**src/rtl/cpu_pkg.sv**
```systemverilog
// Shared CPU definitions: load/store opcodes, LSU state encoding and
// opcode classification helpers used by the LSU and the decoder.
package cpu_pkg;

    localparam logic [5:0] OP_LB  = 6'h20;
    localparam logic [5:0] OP_LH  = 6'h21;
    localparam logic [5:0] OP_LW  = 6'h23;
    localparam logic [5:0] OP_LBU = 6'h24;
    localparam logic [5:0] OP_LHU = 6'h25;
    localparam logic [5:0] OP_SB  = 6'h28;
    localparam logic [5:0] OP_SH  = 6'h29;
    localparam logic [5:0] OP_SW  = 6'h2b;

    typedef enum logic [1:0] {
        ST_IDLE   = 2'd0,
        ST_ACCESS = 2'd1,
        ST_DONE   = 2'd2
    } lsu_state_t;

    function automatic logic is_load(input logic [5:0] op);
        return (op == OP_LB) || (op == OP_LH) || (op == OP_LW) ||
               (op == OP_LBU) || (op == OP_LHU);
    endfunction

    function automatic logic is_store(input logic [5:0] op);
        return (op == OP_SB) || (op == OP_SH) || (op == OP_SW);
    endfunction

    // Halfwords need an even address, words a 4-byte aligned one.
    function automatic logic misaligned(input logic [5:0] op, input logic [1:0] lo);
        logic half;
        logic word;
        half = (op == OP_LH) || (op == OP_LHU) || (op == OP_SH);
        word = (op == OP_LW) || (op == OP_SW);
        return (half && lo[0]) || (word && (lo != 2'b00));
    endfunction

endpackage

```
**src/rtl/lsu_store_align.sv**
```systemverilog
// Combinational store lane steering: byte enables and lane-replicated
// write data from opcode, address low bits and unaligned store data.
module lsu_store_align
    import cpu_pkg::*;
(
    input  logic [5:0]  op,
    input  logic [1:0]  addr_lo,
    input  logic [31:0] wdata,
    output logic [3:0]  mem_be,
    output logic [31:0] mem_wdata
);

    genvar gi;
    generate
        for (gi = 0; gi < 4; gi++) begin : g_lane
            // Each lane takes the store byte that would land on it after replication.
            assign mem_be[gi] = (op == OP_SB) ? (addr_lo == 2'(gi)) :
                                (op == OP_SH) ? (addr_lo[1] == 1'(gi / 2)) :
                                ((op == OP_SW) || is_load(op));
            assign mem_wdata[8*gi +: 8] = (op == OP_SB) ? wdata[7:0] :
                                          (op == OP_SH) ? wdata[8*(gi % 2) +: 8] :
                                          wdata[8*gi +: 8];
        end
    endgenerate

endmodule

```
**src/rtl/lsu_access_ctrl.sv**
```systemverilog
// Load/store sequencer for the single-ported data memory: alignment faults,
// pipeline stall until ack, timeout bus error and flush-kill of in-flight accesses.
module lsu_access_ctrl
    import cpu_pkg::*;
#(
    parameter int MAX_WAIT = 16,
    parameter int CNT_W    = 8
) (
    input  logic        clk,
    input  logic        rst,
    input  logic        valid,
    input  logic [5:0]  op,
    input  logic [31:0] addr,
    input  logic [31:0] wdata,
    input  logic        flush,
    output logic        mem_req,
    output logic        mem_we,
    output logic [3:0]  mem_be,
    output logic [31:0] mem_addr,
    output logic [31:0] mem_wdata,
    input  logic        mem_ack,
    input  logic [31:0] mem_rdata,
    output logic        stall,
    output logic        done,
    output logic [31:0] rdata_raw,
    output logic [5:0]  op_q,
    output logic [1:0]  addr_lo,
    output logic        adel,
    output logic        ades,
    output logic        bus_err,
    output logic [31:0] badvaddr
);

    lsu_state_t state_reg, state_next;

    logic [CNT_W-1:0] cnt_reg;
    logic             kill_reg;
    logic [5:0]       op_reg;
    logic [31:0]      addr_reg;
    logic [3:0]       be_reg;
    logic [31:0]      wdata_reg;
    logic [31:0]      rdata_reg;
    logic             adel_reg, ades_reg, bus_err_reg;
    logic [31:0]      badvaddr_reg;

    logic [3:0]       be_new;
    logic [31:0]      wdata_new;
    logic             start, accept, fault, timeout, in_access;

    lsu_store_align u_align (
        .op        (op),
        .addr_lo   (addr[1:0]),
        .wdata     (wdata),
        .mem_be    (be_new),
        .mem_wdata (wdata_new)
    );

    always_ff @(posedge clk) begin
        if (rst) state_reg <= ST_IDLE;
        else     state_reg <= state_next;
    end

    always_comb begin
        state_next = state_reg;
        mem_req    = 1'b0;
        mem_we     = 1'b0;
        stall      = 1'b0;
        done       = 1'b0;
        in_access  = (state_reg == ST_ACCESS);
        start      = valid && (is_load(op) || is_store(op)) && !flush;
        accept     = (state_reg == ST_IDLE) && start && !misaligned(op, addr[1:0]);
        fault      = (state_reg == ST_IDLE) && start && misaligned(op, addr[1:0]);
        timeout    = in_access && !mem_ack && (cnt_reg == CNT_W'(MAX_WAIT - 1));
        case (state_reg)
            ST_IDLE: begin
                stall = accept;
                if (accept) state_next = ST_ACCESS;
            end
            ST_ACCESS: begin
                mem_req = 1'b1;
                mem_we  = is_store(op_reg);
                stall   = 1'b1;
                // A flushed access still completes on the bus but reports nothing.
                if (mem_ack)      state_next = (kill_reg || flush) ? ST_IDLE : ST_DONE;
                else if (timeout) state_next = ST_IDLE;
            end
            ST_DONE: begin
                done       = 1'b1;
                state_next = ST_IDLE;
            end
            default: state_next = ST_IDLE;
        endcase
    end

    always_ff @(posedge clk) begin
        if (rst) begin
            cnt_reg      <= '0;
            kill_reg     <= 1'b0;
            op_reg       <= '0;
            addr_reg     <= '0;
            be_reg       <= '0;
            wdata_reg    <= '0;
            rdata_reg    <= '0;
            adel_reg     <= 1'b0;
            ades_reg     <= 1'b0;
            bus_err_reg  <= 1'b0;
            badvaddr_reg <= '0;
        end else begin
            if (accept) begin
                op_reg    <= op;
                addr_reg  <= addr;
                be_reg    <= be_new;
                wdata_reg <= wdata_new;
            end
            adel_reg    <= fault && is_load(op);
            ades_reg    <= fault && is_store(op);
            bus_err_reg <= timeout;
            if (fault)        badvaddr_reg <= addr;
            else if (timeout) badvaddr_reg <= addr_reg;
            if (in_access && !mem_ack && !timeout) begin
                cnt_reg  <= cnt_reg + 1'b1;
                kill_reg <= kill_reg || flush;
            end else begin
                cnt_reg  <= '0;
                kill_reg <= 1'b0;
            end
            if (in_access && mem_ack && !(kill_reg || flush) && is_load(op_reg))
                rdata_reg <= mem_rdata;
        end
    end

    assign mem_be    = be_reg;
    assign mem_addr  = {addr_reg[31:2], 2'b00};
    assign mem_wdata = wdata_reg;
    assign rdata_raw = rdata_reg;
    assign op_q      = op_reg;
    assign addr_lo   = addr_reg[1:0];
    assign adel      = adel_reg;
    assign ades      = ades_reg;
    assign bus_err   = bus_err_reg;
    assign badvaddr  = badvaddr_reg;

endmodule
```
**config.mk**
```make
export PLATFORM = asap7
export DESIGN_NAME = lsu_access_ctrl
export DESIGN_NICKNAME = d
export VERILOG_FILES = /design/src/rtl/cpu_pkg.sv /design/src/rtl/lsu_store_align.sv /design/src/rtl/lsu_access_ctrl.sv
export SDC_FILE = /design/constraint.sdc
export NUM_CORES = 1
export LEC_CHECK = 0
export ABC_CLOCK_PERIOD_IN_PS = 540
export BUFFER_PORTS_ARGS = -buffer_cell BUFx2_ASAP7_75t_R
export CAP_MARGIN = 20
export CORE_MARGIN = 1.5
export CORE_UTILIZATION = 53
export CORNER = WC
export CTS_CLUSTER_DIAMETER = 8
export CTS_CLUSTER_SIZE = 24
export DETAILED_ROUTE_END_ITERATION = 10
export PLACE_DENSITY_LB_ADDON = 0.12
export SLEW_MARGIN = 10
export SYNTH_ARGS = -nofsm -noshare
export SYNTH_HDL_FRONTEND = slang
export SYNTH_SLANG_ARGS = --single-unit
```
**constraint.sdc**
```tcl
# times in ps, capacitances in fF
create_clock -name clk -period 540 [get_ports clk]
set_input_delay 54 -clock clk [delete_from_list [all_inputs] [get_ports clk]]
set_output_delay 54 -clock clk [all_outputs]
set_load 2 [all_outputs]
```
==> results of run 1 <==
## critical path: stages, from the launching register on
cell,delay [ps]
DFFHQNx1,95
NAND2x1,19
OR5x1,82
AOI221x1,52
OR2x2,50
BUFx2,33
## report_power, final
group	internal, W	switching (W)	total [W]
sequential	0.000267	0.00000127	0.000269
combinational	0.0000277	0.0000252	0.0000544
clock	0.000167	0.000108	0.000275
total	0.000462	0.000135	0.000598
## layout by cell type, fill, tap and decap left out, types with 9 or more instances in the layout
cell	count
NOR2x1	9
INVx1	154
DFFHQNx1	152
OA211x2	96
BUFx10	17
AO21x1	98
NAND2x1	88
AND3x1	51
OA21x2	37
AND2x2	25
AOI21x1	9
OR2x2	43
BUFx2	370
## what timing repair did
item                                    4_1_cts  5_1_grt
setup buffers                                 0        3
endpoints found under the setup margin        0        1
hold buffers                                 86       22
hold endpoints to repair                     76       22
## routing by layer
| metal | global-route usage (%) | vias to the layer above | share of wire (%) |
|---|---|---|---|
| M1 | - | 3483 | - |
| M2 | 21.1 | 4502 | 36 |
| M3 | 19.8 | 553 | 47 |
| M4 | 5.19 | 161 | 12 |
| M5 | 3.55 | 0 | 5.5 |
| M6 | 0 | 0 | 0 |
| M7 | 0 | - | 0 |
## final cells by class
type,count,area share [%]
clock buffer,24,3.86
inverter,155,5.03
sequential,152,32.7
tap,106,2.28
timing repair buffer,379,20.6
clock inverter,8,0.752
tie,2,0.0645
multi-input combinational,486,34.7
## cells by family (layout without fill, tap and decap cells)
logic type,after synthesis,in the layout,synth area share [%]
buffers and inverters,316,566,17.3
AO/OA/AOI/OAI,251,251,23.6
flip-flops,152,152,40.1
XOR/XNOR,2,2,0.290
AND/OR/NAND/NOR,233,233,18.7
other,1,2,0.0396
## how the worst min path moves through the flow
| stage | endpoint | slack (ps) | start | cells after the start |
|---|---|---|---|---|
| after detailed placement | mem_be[0] | 86 | mem_be[0] | 1 |
| after global routing | rdata_raw[21] | 0.3 | mem_rdata[21] | 3 |
| after CTS | rdata_raw[8] | 1 | mem_rdata[8] | 3 |
| after global placement | mem_be[0] | 86 | mem_be[0] | 1 |
| final | rdata_raw[21] | 8 | mem_rdata[21] | 3 |
| after floorplan | state_reg[1] | 68 | mem_ack | 1 |
## per-stage QoR
stage          util [%]  area [µm²]  hold slack [ps]
4_1_cts            64.9         134             1.02
6_report           65.7         136             7.57
5_1_grt            65.7         136            0.300
3_5_place_dp       58.8         121             85.9
2_1_floorplan         -         111             68.5
3_3_place_gp       58.8         121             85.6
==> reports/qor.csv, run 1 <==
metric;value;unit
place_ws;74.0;ps
fmax;1.97;GHz
end_kind;primary output;
worstSetupEndpoint;stall;
synth_most_common_cell;INVx1;
fin_skew;7.97;ps
rsz0062_at_grt;false;
tns;0;ps
die_w;17.4;µm
first_iter_violations;194;
final_hold_viol_count;0;
startpoint;state_reg[0];
io_pins;254;
initial_core_util;53.6;%
grt_usage;10.1;%
numCtsBuffers;17;
multi_input_comb_area;47.1;µm²
yosysTopAreaCell;DFFHQNx1;
rrSetupSlack;60;ps
critical_path_class;flip-flop to primary output;
routabilityCongestion;0.547;
drive_above_1_share;51.1;%
design.die.area;304;µm²
drc;0;
dr_wl_m3;1230;µm
wl_m2;941;µm
power.leakage;2030;nW
required;486;ps
stdcell_count;1312;
drtAntennaViolNets;0;
nNetsFinal;1300;
clk_pin_slew;24;ps
power;0.000598;W
dr_wl_m4;315;µm
async_flop_share;0;%
htree_levels;4;
areaGrowthSynthToFinish;22.7;%
rows;53;
clock_sinks;152;
drt-total-wl;2630;µm
hold_path_class;input pin to flip-flop;
synth_ff_type;DFFHQNx1;
maxSlewHeadroom;27.4;%
clock_latency;122;ps
wire_per_inst;2.01;µm
tightest_slew;232;ps
status;finished clean;
postSynthCellCount;955;
cts_tree;built;
synth_area_leaders;DFFHQNx1, OA211x2, BUFx2;
period_minus_slack;508;ps
post_synth.cell_area_avg;0.116;µm²
grt_max_degree;65;
clockRootBuffer;BUFx4;
num_antenna_cells;0;
critPathLaunchType;flip-flop;
synth.top_cell.area_share;40.1;%
critical_path_arrival;454;ps
finalCritPeriodShare;94.1;%
clock_path_buffers;2;
first_global_vias;8057;
io_buffers;251;
cap_viol_max_count;0;
n_fill_cell;1186;
final-seq-area;44.3;µm²
dpl.hpwl;1830;µm
grt_pass1_wl;3990;µm
drt-pass1-iter-count;6;
finalSetupViolations;0;
synth-seq-cells;152;
place_inst;1169;
finalMaxSlewViolations;0;
ir_worst_vdd;2190;µV
setup_ws;32.0;ps
yosysSeqAreaShare;40.1;%
yosys-top-cells-count;INVx1, DFFHQNx1, BUFx2;
r2r-start;state_reg[0];
cp_max_fo;6;
grt-ovfl-total;0;
yosys_warnings;1;
synth.distinct_cells;27;
synth_area;111;µm²
coreArea;206;µm²
r2r_end;rdata_raw[14];
post_cts_resized;0;
die_height;17.4;µm
via_per_inst;6.63;
vias;8699;
p_per_area;4410;nW/µm²
r2r_cells;6;
Note: power is estimated with default switching activity, not from simulation.
==> inputs of run 2 (changes only) <==
- BUFFER_PORTS_ARGS: -buffer_cell BUFx2_ASAP7_75t_R -> unset
- CORE_ASPECT_RATIO: unset -> 0.9
- CORE_UTILIZATION: 53 -> 50
- DONT_BUFFER_PORTS: unset -> 1
==> reports/qor.csv, run 2 (same netlist as run 1, synthesis figures left out) <==
metric;value;unit;change
crit_slowest_cell;DFFHQNx1;;
p_per_area;4590;nW/µm²;+4.1%
die_w;18.7;µm;+7.1%
final_common_cell;BUFx2;;
first_iter_violations;186;;-4.1%
routabilityCongestion;0.537;;-1.8%
grt-ovfl-total;0;;unchanged
hp-start;addr[12];;
rsz0062_at_grt;false;;
cpPeakStageDelay;90;ps;-4 ps
required;643;ps;+157 ps
layout_common_cells;BUFx2, INVx1, DFFHQNx1;;
hold_path_class;input pin to flip-flop;;
initial_core_util;51.3;%;-2.3 points
nNetsFinal;1169;;-10%
grt_pass1_wl;4060;µm;+1.7%
cp_common_cell;BUFx2;;
drtAntennaViolNets;0;;unchanged
cp_max_fo;64;;+58
stdcell_count;1176;;-10%
coreArea;216;µm²;+4.5%
io_buffers;0;;-100%
die_height;17.1;µm;-1.9%
wire_per_inst;2.35;µm;+17%
end_kind;flip-flop;;
post_cts_resized;0;;unchanged
r2r_cells;7;;+1
grt_max_degree;98;;+51%
first_global_vias;7822;;-2.9%
power.leakage;1810;nW;-11%
tns;0;ps;unchanged
clockRootBuffer;BUFx4;;
rrSetupSlack;28;ps;-32 ps
r2r_end;rdata_raw[3];;
critical_path_class;flip-flop to flip-flop;;
design.die.area;319;µm²;+5.0%
clk_pin_slew;25;ps;about the same
areaGrowthSynthToFinish;13.8;%;
dpl.hpwl;1860;µm;+1.6%
drive_above_1_share;45.1;%;-6.0 points
hold_path_end;badvaddr[12];;
rows;51;;-3.8%
status;finished clean;;
critical_path_arrival;615;ps;+161 ps
grt_usage;9.90;%;-0.23 points
io_pins;254;;unchanged
drt-pass1-iter-count;4;;-2
num_antenna_cells;0;;unchanged
drc;0;;unchanged
finalCritPeriodShare;94.8;%;+0.72 points
fin_skew;8.03;ps;+0.0589 ps
drt-total-wl;2770;µm;+5.1%
clock_path_buffers;2;;unchanged
finalMaxSlewViolations;0;;unchanged
via_per_inst;7.13;;+7.5%
place_inst;914;;-22%
dr_wl_m3;1320;µm;+7.1%
tightest_slew;246;ps;+13.7 ps
hold_depth;4;;+1
ir_worst_vdd;2380;µV;+8.4%
maxSlewHeadroom;23.1;%;-4.3 points
r2r-start;state_reg[0];;
cts_tree;built;;
fmax;1.95;GHz;-0.76%
dr_wl_m4;350;µm;+11%
cap_viol_max_count;0;;unchanged
clock_latency;124;ps;about the same
wl_m2;943;µm;+0.21%
finalSetupViolations;0;;unchanged
numCtsBuffers;17;;unchanged
vias;8382;;-3.6%
path_cells;BUFx2 -> OR4x1 -> OR5x1 -> BUFx6f -> NAND2x1 -> OA211x2 -> BUFx2;;
htree_levels;4;;unchanged
power;0.000578;W;-3.5%
clock_sinks;152;;unchanged
fin_util;58.3;%;-7.4 points
period_minus_slack;512;ps;+3.91 ps
critPathLaunchType;flip-flop;;
final_hold_viol_count;0;;unchanged
run 2: changes by cell type in the layout (fill, tap and decap cells not counted), moves of 2 or more:
cell	previous run	this run
BUFx4f	3	0
INVx6	3	0
BUFx6f	1	3
CKINVDCx5p33	0	2
INVx5	1	4
BUFx5	4	1
BUFx2	370	242
run 2: power breakdown:
group | leakage, nW | switching [W] | internal, W
Clock | 115 | 0.000110 | 0.000155
Combinational | 1320 | 0.0000214 | 0.0000212
Sequential | 384 | 0.00000127 | 0.000267
Total | 1810 | 0.000132 | 0.000444
run 2: worst max-delay path, delay by kind of cell (launching register included):
family                 cells  cell delay (ps)
DFF                        1               90
AOI/OAI and AO/OA          1               48
buffers and inverters      3              136
and+or+nand+nor            3              187
run 2: cell type report:
class | instances | area [µm²]
fillers | 1115 | 89.8
multi-input cells | 486 | 47.1
flip-flops and latches | 152 | 44.3
repair buffers | 248 | 18.4
inverters | 155 | 6.82
clock buffers | 21 | 4.75
well taps | 102 | 2.97
clock inverters | 10 | 1.34
tie cells | 2 | 0.0875
run 2: worst max-delay path by stage:
stage               cells past startpoint  slack (ps)           end         start
finish                                  7          28  rdata_raw[3]  state_reg[0]
global route                            5           7         stall  state_reg[1]
CTS                                     5           3         stall  state_reg[0]
detailed placement                      6          63  badvaddr[15]    cnt_reg[0]
global placement                        6          70  badvaddr[30]  state_reg[0]
floorplan                               8          89  addr_reg[19]  state_reg[0]
run 2: repair_timing:
action,4_1_cts,5_1_grt
endpoints found under the setup margin,0,1
hold buffers,190,40
setup buffers,0,1
hold endpoints to repair,147,39
run 2: through the flow:
step                      hold WS [ps]  worst slack [ps]  area (µm²)
after global routing            -0.633              6.66         126
after detailed placement          54.1              63.0         103
after floorplan                   68.5              89.5         111
final                             5.52              28.1         126
after global placement            53.7              70.3         103
after CTS                        -19.8              2.56         123
run 2: routing by layer:
metal	track usage, %	part of all wire (%)
M7	0	0
M6	0	0
M5	3.57	5.6
M4	5.59	13
M3	19.8	48
M2	19.5	34
==> inputs of run 3 (changes only) <==
- SYNTH_HIERARCHICAL: unset -> 1
- SYNTH_MINIMUM_KEEP_SIZE: unset -> 0
==> reports/qor.csv, run 3 <==
metric;value;unit;change
cap_viol_max_count;0;;unchanged
synth_most_common_cell;BUFx2;;
routabilityCongestion;0.563;;+5.0%
startpoint;state_reg[0];;
synth_area;112;µm²;+1.7%
power;0.000587;W;+1.5%
place_inst;872;;-4.6%
areaGrowthSynthToFinish;9.98;%;
rsz0062_at_grt;false;;
placed_cell_area;100;µm²;-2.8%
drtAntennaViolNets;0;;unchanged
combPwrFrac;8.3;%;+0.7 points
crit_slowest_cell;DFFHQNx1;;
maxSlewHeadroom;24.0;%;+0.87 points
design.die.area;324;µm²;+1.4%
synth-seq-cells;152;;unchanged
drc;0;;unchanged
vias;8428;;+0.55%
initial_core_util;50.8;%;-0.50 points
wire_per_inst;2.52;µm;+7.3%
die_height;17.2;µm;+0.68%
dpl.hpwl;1840;µm;-1.2%
drive_above_1_share;43.8;%;-1.2 points
grt_pass1_wl;4170;µm;+2.8%
drt-pass1-iter-count;4;;unchanged
first_global_vias;7709;;-1.4%
r2r_end;mem_wdata[0];;
die_w;18.8;µm;+0.70%
post_synth.cell_area_avg;0.117;µm²;+0.82%
fin_skew;7.73;ps;-0.302 ps
yosysSeqAreaShare;39.4;%;-0.66 points
num_antenna_cells;0;;unchanged
cts_tree;built;;
via_per_inst;7.38;;+3.5%
first_iter_violations;229;;+23%
synth_area_leaders;DFFHQNx1, OA211x2, BUFx2;;
postCtsSetupRepairBufs;0;;unchanged
critPathLaunchType;flip-flop;;
r2r_cells;7;;unchanged
yosys_warnings;33;;+32
path_cells;AND2x2 -> AND5x1 -> OA21x2 -> NAND2x1 -> BUFx5 -> OA211x2 -> BUFx2;;
synth.distinct_cells;32;;+19%
status;finished clean;;
yosysTopAreaCell;DFFHQNx1;;
fmax;1.91;GHz;-2.1%
clock_sinks;152;;unchanged
clk_pin_slew;24;ps;about the same
final_area;124;µm²;-1.8%
hp-start;op[0];;
stdcell_count;1142;;-2.9%
critical_path_class;flip-flop to flip-flop;;
switchingPower;0.000133;W;+0.46%
grt_max_degree;69;;-30%
clock_path_buffers;2;;unchanged
layout_common_cells;BUFx2, INVx1, DFFHQNx1;;
period_minus_slack;523;ps;+11.0 ps
async_flop_share;0;%;unchanged
tns;0;ps;unchanged
drt-total-wl;2880;µm;+4.2%
io_buffers;0;;unchanged
coreArea;221;µm²;+2.7%
power.leakage;1750;nW;-3.7%
synth.top_cell.area_share;39.4;%;-0.66 points
numCtsBuffers;17;;unchanged
setup_ws;17.1;ps;-11.0 ps
finalCritPeriodShare;96.8;%;+2.0 points
hold_path_end;op_q[0];;
nNetsFinal;1132;;-3.2%
htree_levels;4;;unchanged
post_cts_resized;0;;unchanged
critical_path_arrival;637;ps;+23 ps
end_kind;flip-flop;;
synth_ff_type;DFFHQNx1;;
p_clk_share;45.9;%;about the same
hold_depth;4;;unchanged
clockRootBuffer;BUFx4;;
p_per_area;4750;nW/µm²;+3.4%
rows;52;;+2.0%
cpPeakStageDelay;93;ps;+2 ps
place_ws;59.3;ps;-3.71 ps
ir_worst_vdd;2460;µV;+3.6%
p_seq_share;45.8;%;-0.8 points
clock_latency;124;ps;about the same
cp_max_fo;55;;-14%
final_common_cell;BUFx2;;
hold_path_class;input pin to flip-flop;;
tightest_slew;243;ps;-2.79 ps
final_hold_viol_count;0;;unchanged
cp_num_buf_inv;2;;-1
io_pins;254;;unchanged
intPower;0.000452;W;+1.9%
finalSetupViolations;0;;unchanged
grt-ovfl-total;0;;unchanged
rrSetupSlack;17;ps;-11 ps
finalMaxSlewViolations;0;;unchanged
grt_usage;10.1;%;+0.22 points
yosys-top-cells-count;BUFx2, INVx1, DFFHQNx1;;
crit_family;compound AO/OA/AOI/OAI gates;;
postSynthCellCount;963;;+0.84%
swShare;22.7;%;-0.24 points
r2r-start;state_reg[0];;
required;655;ps;+11 ps
-- run 3: cell types whose count changed in the layout (fill, tap and decap cells not counted), moves of 17 or more --
cell and delta:
NAND2x1 -17, OA21x2 -22, OR2x2 -40, AO32x1 +28, AND3x1 -44, OR3x1 +31
-- run 3: area by class of cell --
class                      instances  area (µm²)
multi-input combinational        442        44.2
inverter                         158        6.94
fill                            1114        97.8
clock buffer                      24        5.00
sequential                       152        44.3
tie                                2      0.0875
clock inverter                     8        1.25
timing repair buffer             252        18.7
tap                              104        3.03
-- run 3: power groups by stage --
stage	clock [W]	combinational [W]	sequential (W)
2_1_floorplan	0	0.0000331	0.000278
3_3_place_gp	0	0.0000298	0.000278
3_5_place_dp	0	0.0000300	0.000278
4_1_cts	0.000272	0.0000426	0.000269
5_1_grt	0.000280	0.0000509	0.000269
6_report	0.000269	0.0000485	0.000269
-- run 3: timing repair --
item                                    4_1_cts  5_1_grt
endpoints found under the hold margin       150       59
hold buffers                                182       56
endpoints found under the setup margin        0        0
-- run 3: worst reg2reg max path: stages (launching register included) --
cell,delay [ps]
DFFHQNx1,93
AND2x2,40
AND5x1,68
OA21x2,72
NAND2x1,31
BUFx5,74
OA211x2,106
BUFx2,32
-- run 3: worst max-delay path by stage --
stage | cells past startpoint | slack [ps] | to
after global placement | 6 | 66 | mem_wdata[24]
after floorplan | 8 | 85 | badvaddr[22]
after CTS | 4 | 30 | stall
final | 7 | 17 | mem_wdata[0]
after detailed placement | 6 | 59 | mem_wdata[28]
after global routing | 4 | 17 | stall
-- run 3: logic make-up (layout without fill, tap and decap cells) --
family                    count (synthesis)  after routing  synth area share, %
and+or+nand+nor                         172            172                 14.0
DFF                                     152            152                 39.4
other                                     1              2               0.0389
buffers and inverters                   368            442                 21.2
AOI/OAI and AO/OA                       267            267                 24.9
xor gates and xnor gates                  3              3                0.428
-- run 3: metrics by stage --
step	hold slack, ps	utilization (%)
floorplan	58.2	-
global placement	46.6	45.2
detailed placement	46.8	45.2
CTS	-47.3	54.0
global route	0.0205	55.8
finish	4.06	55.8
-- run 3: metal layers --
layer | track usage, % | vias to the layer above | share of wire [%] | wire [µm]
M1 | - | 3171 | - | -
M2 | 22.7 | 4406 | 36 | 1030
M3 | 18.3 | 687 | 44 | 1270
M4 | 5.06 | 164 | 14 | 408
M5 | 3.92 | 0 | 6.1 | 176
M6 | 0 | 0 | 0 | 0
M7 | 0 | - | 0 | 0
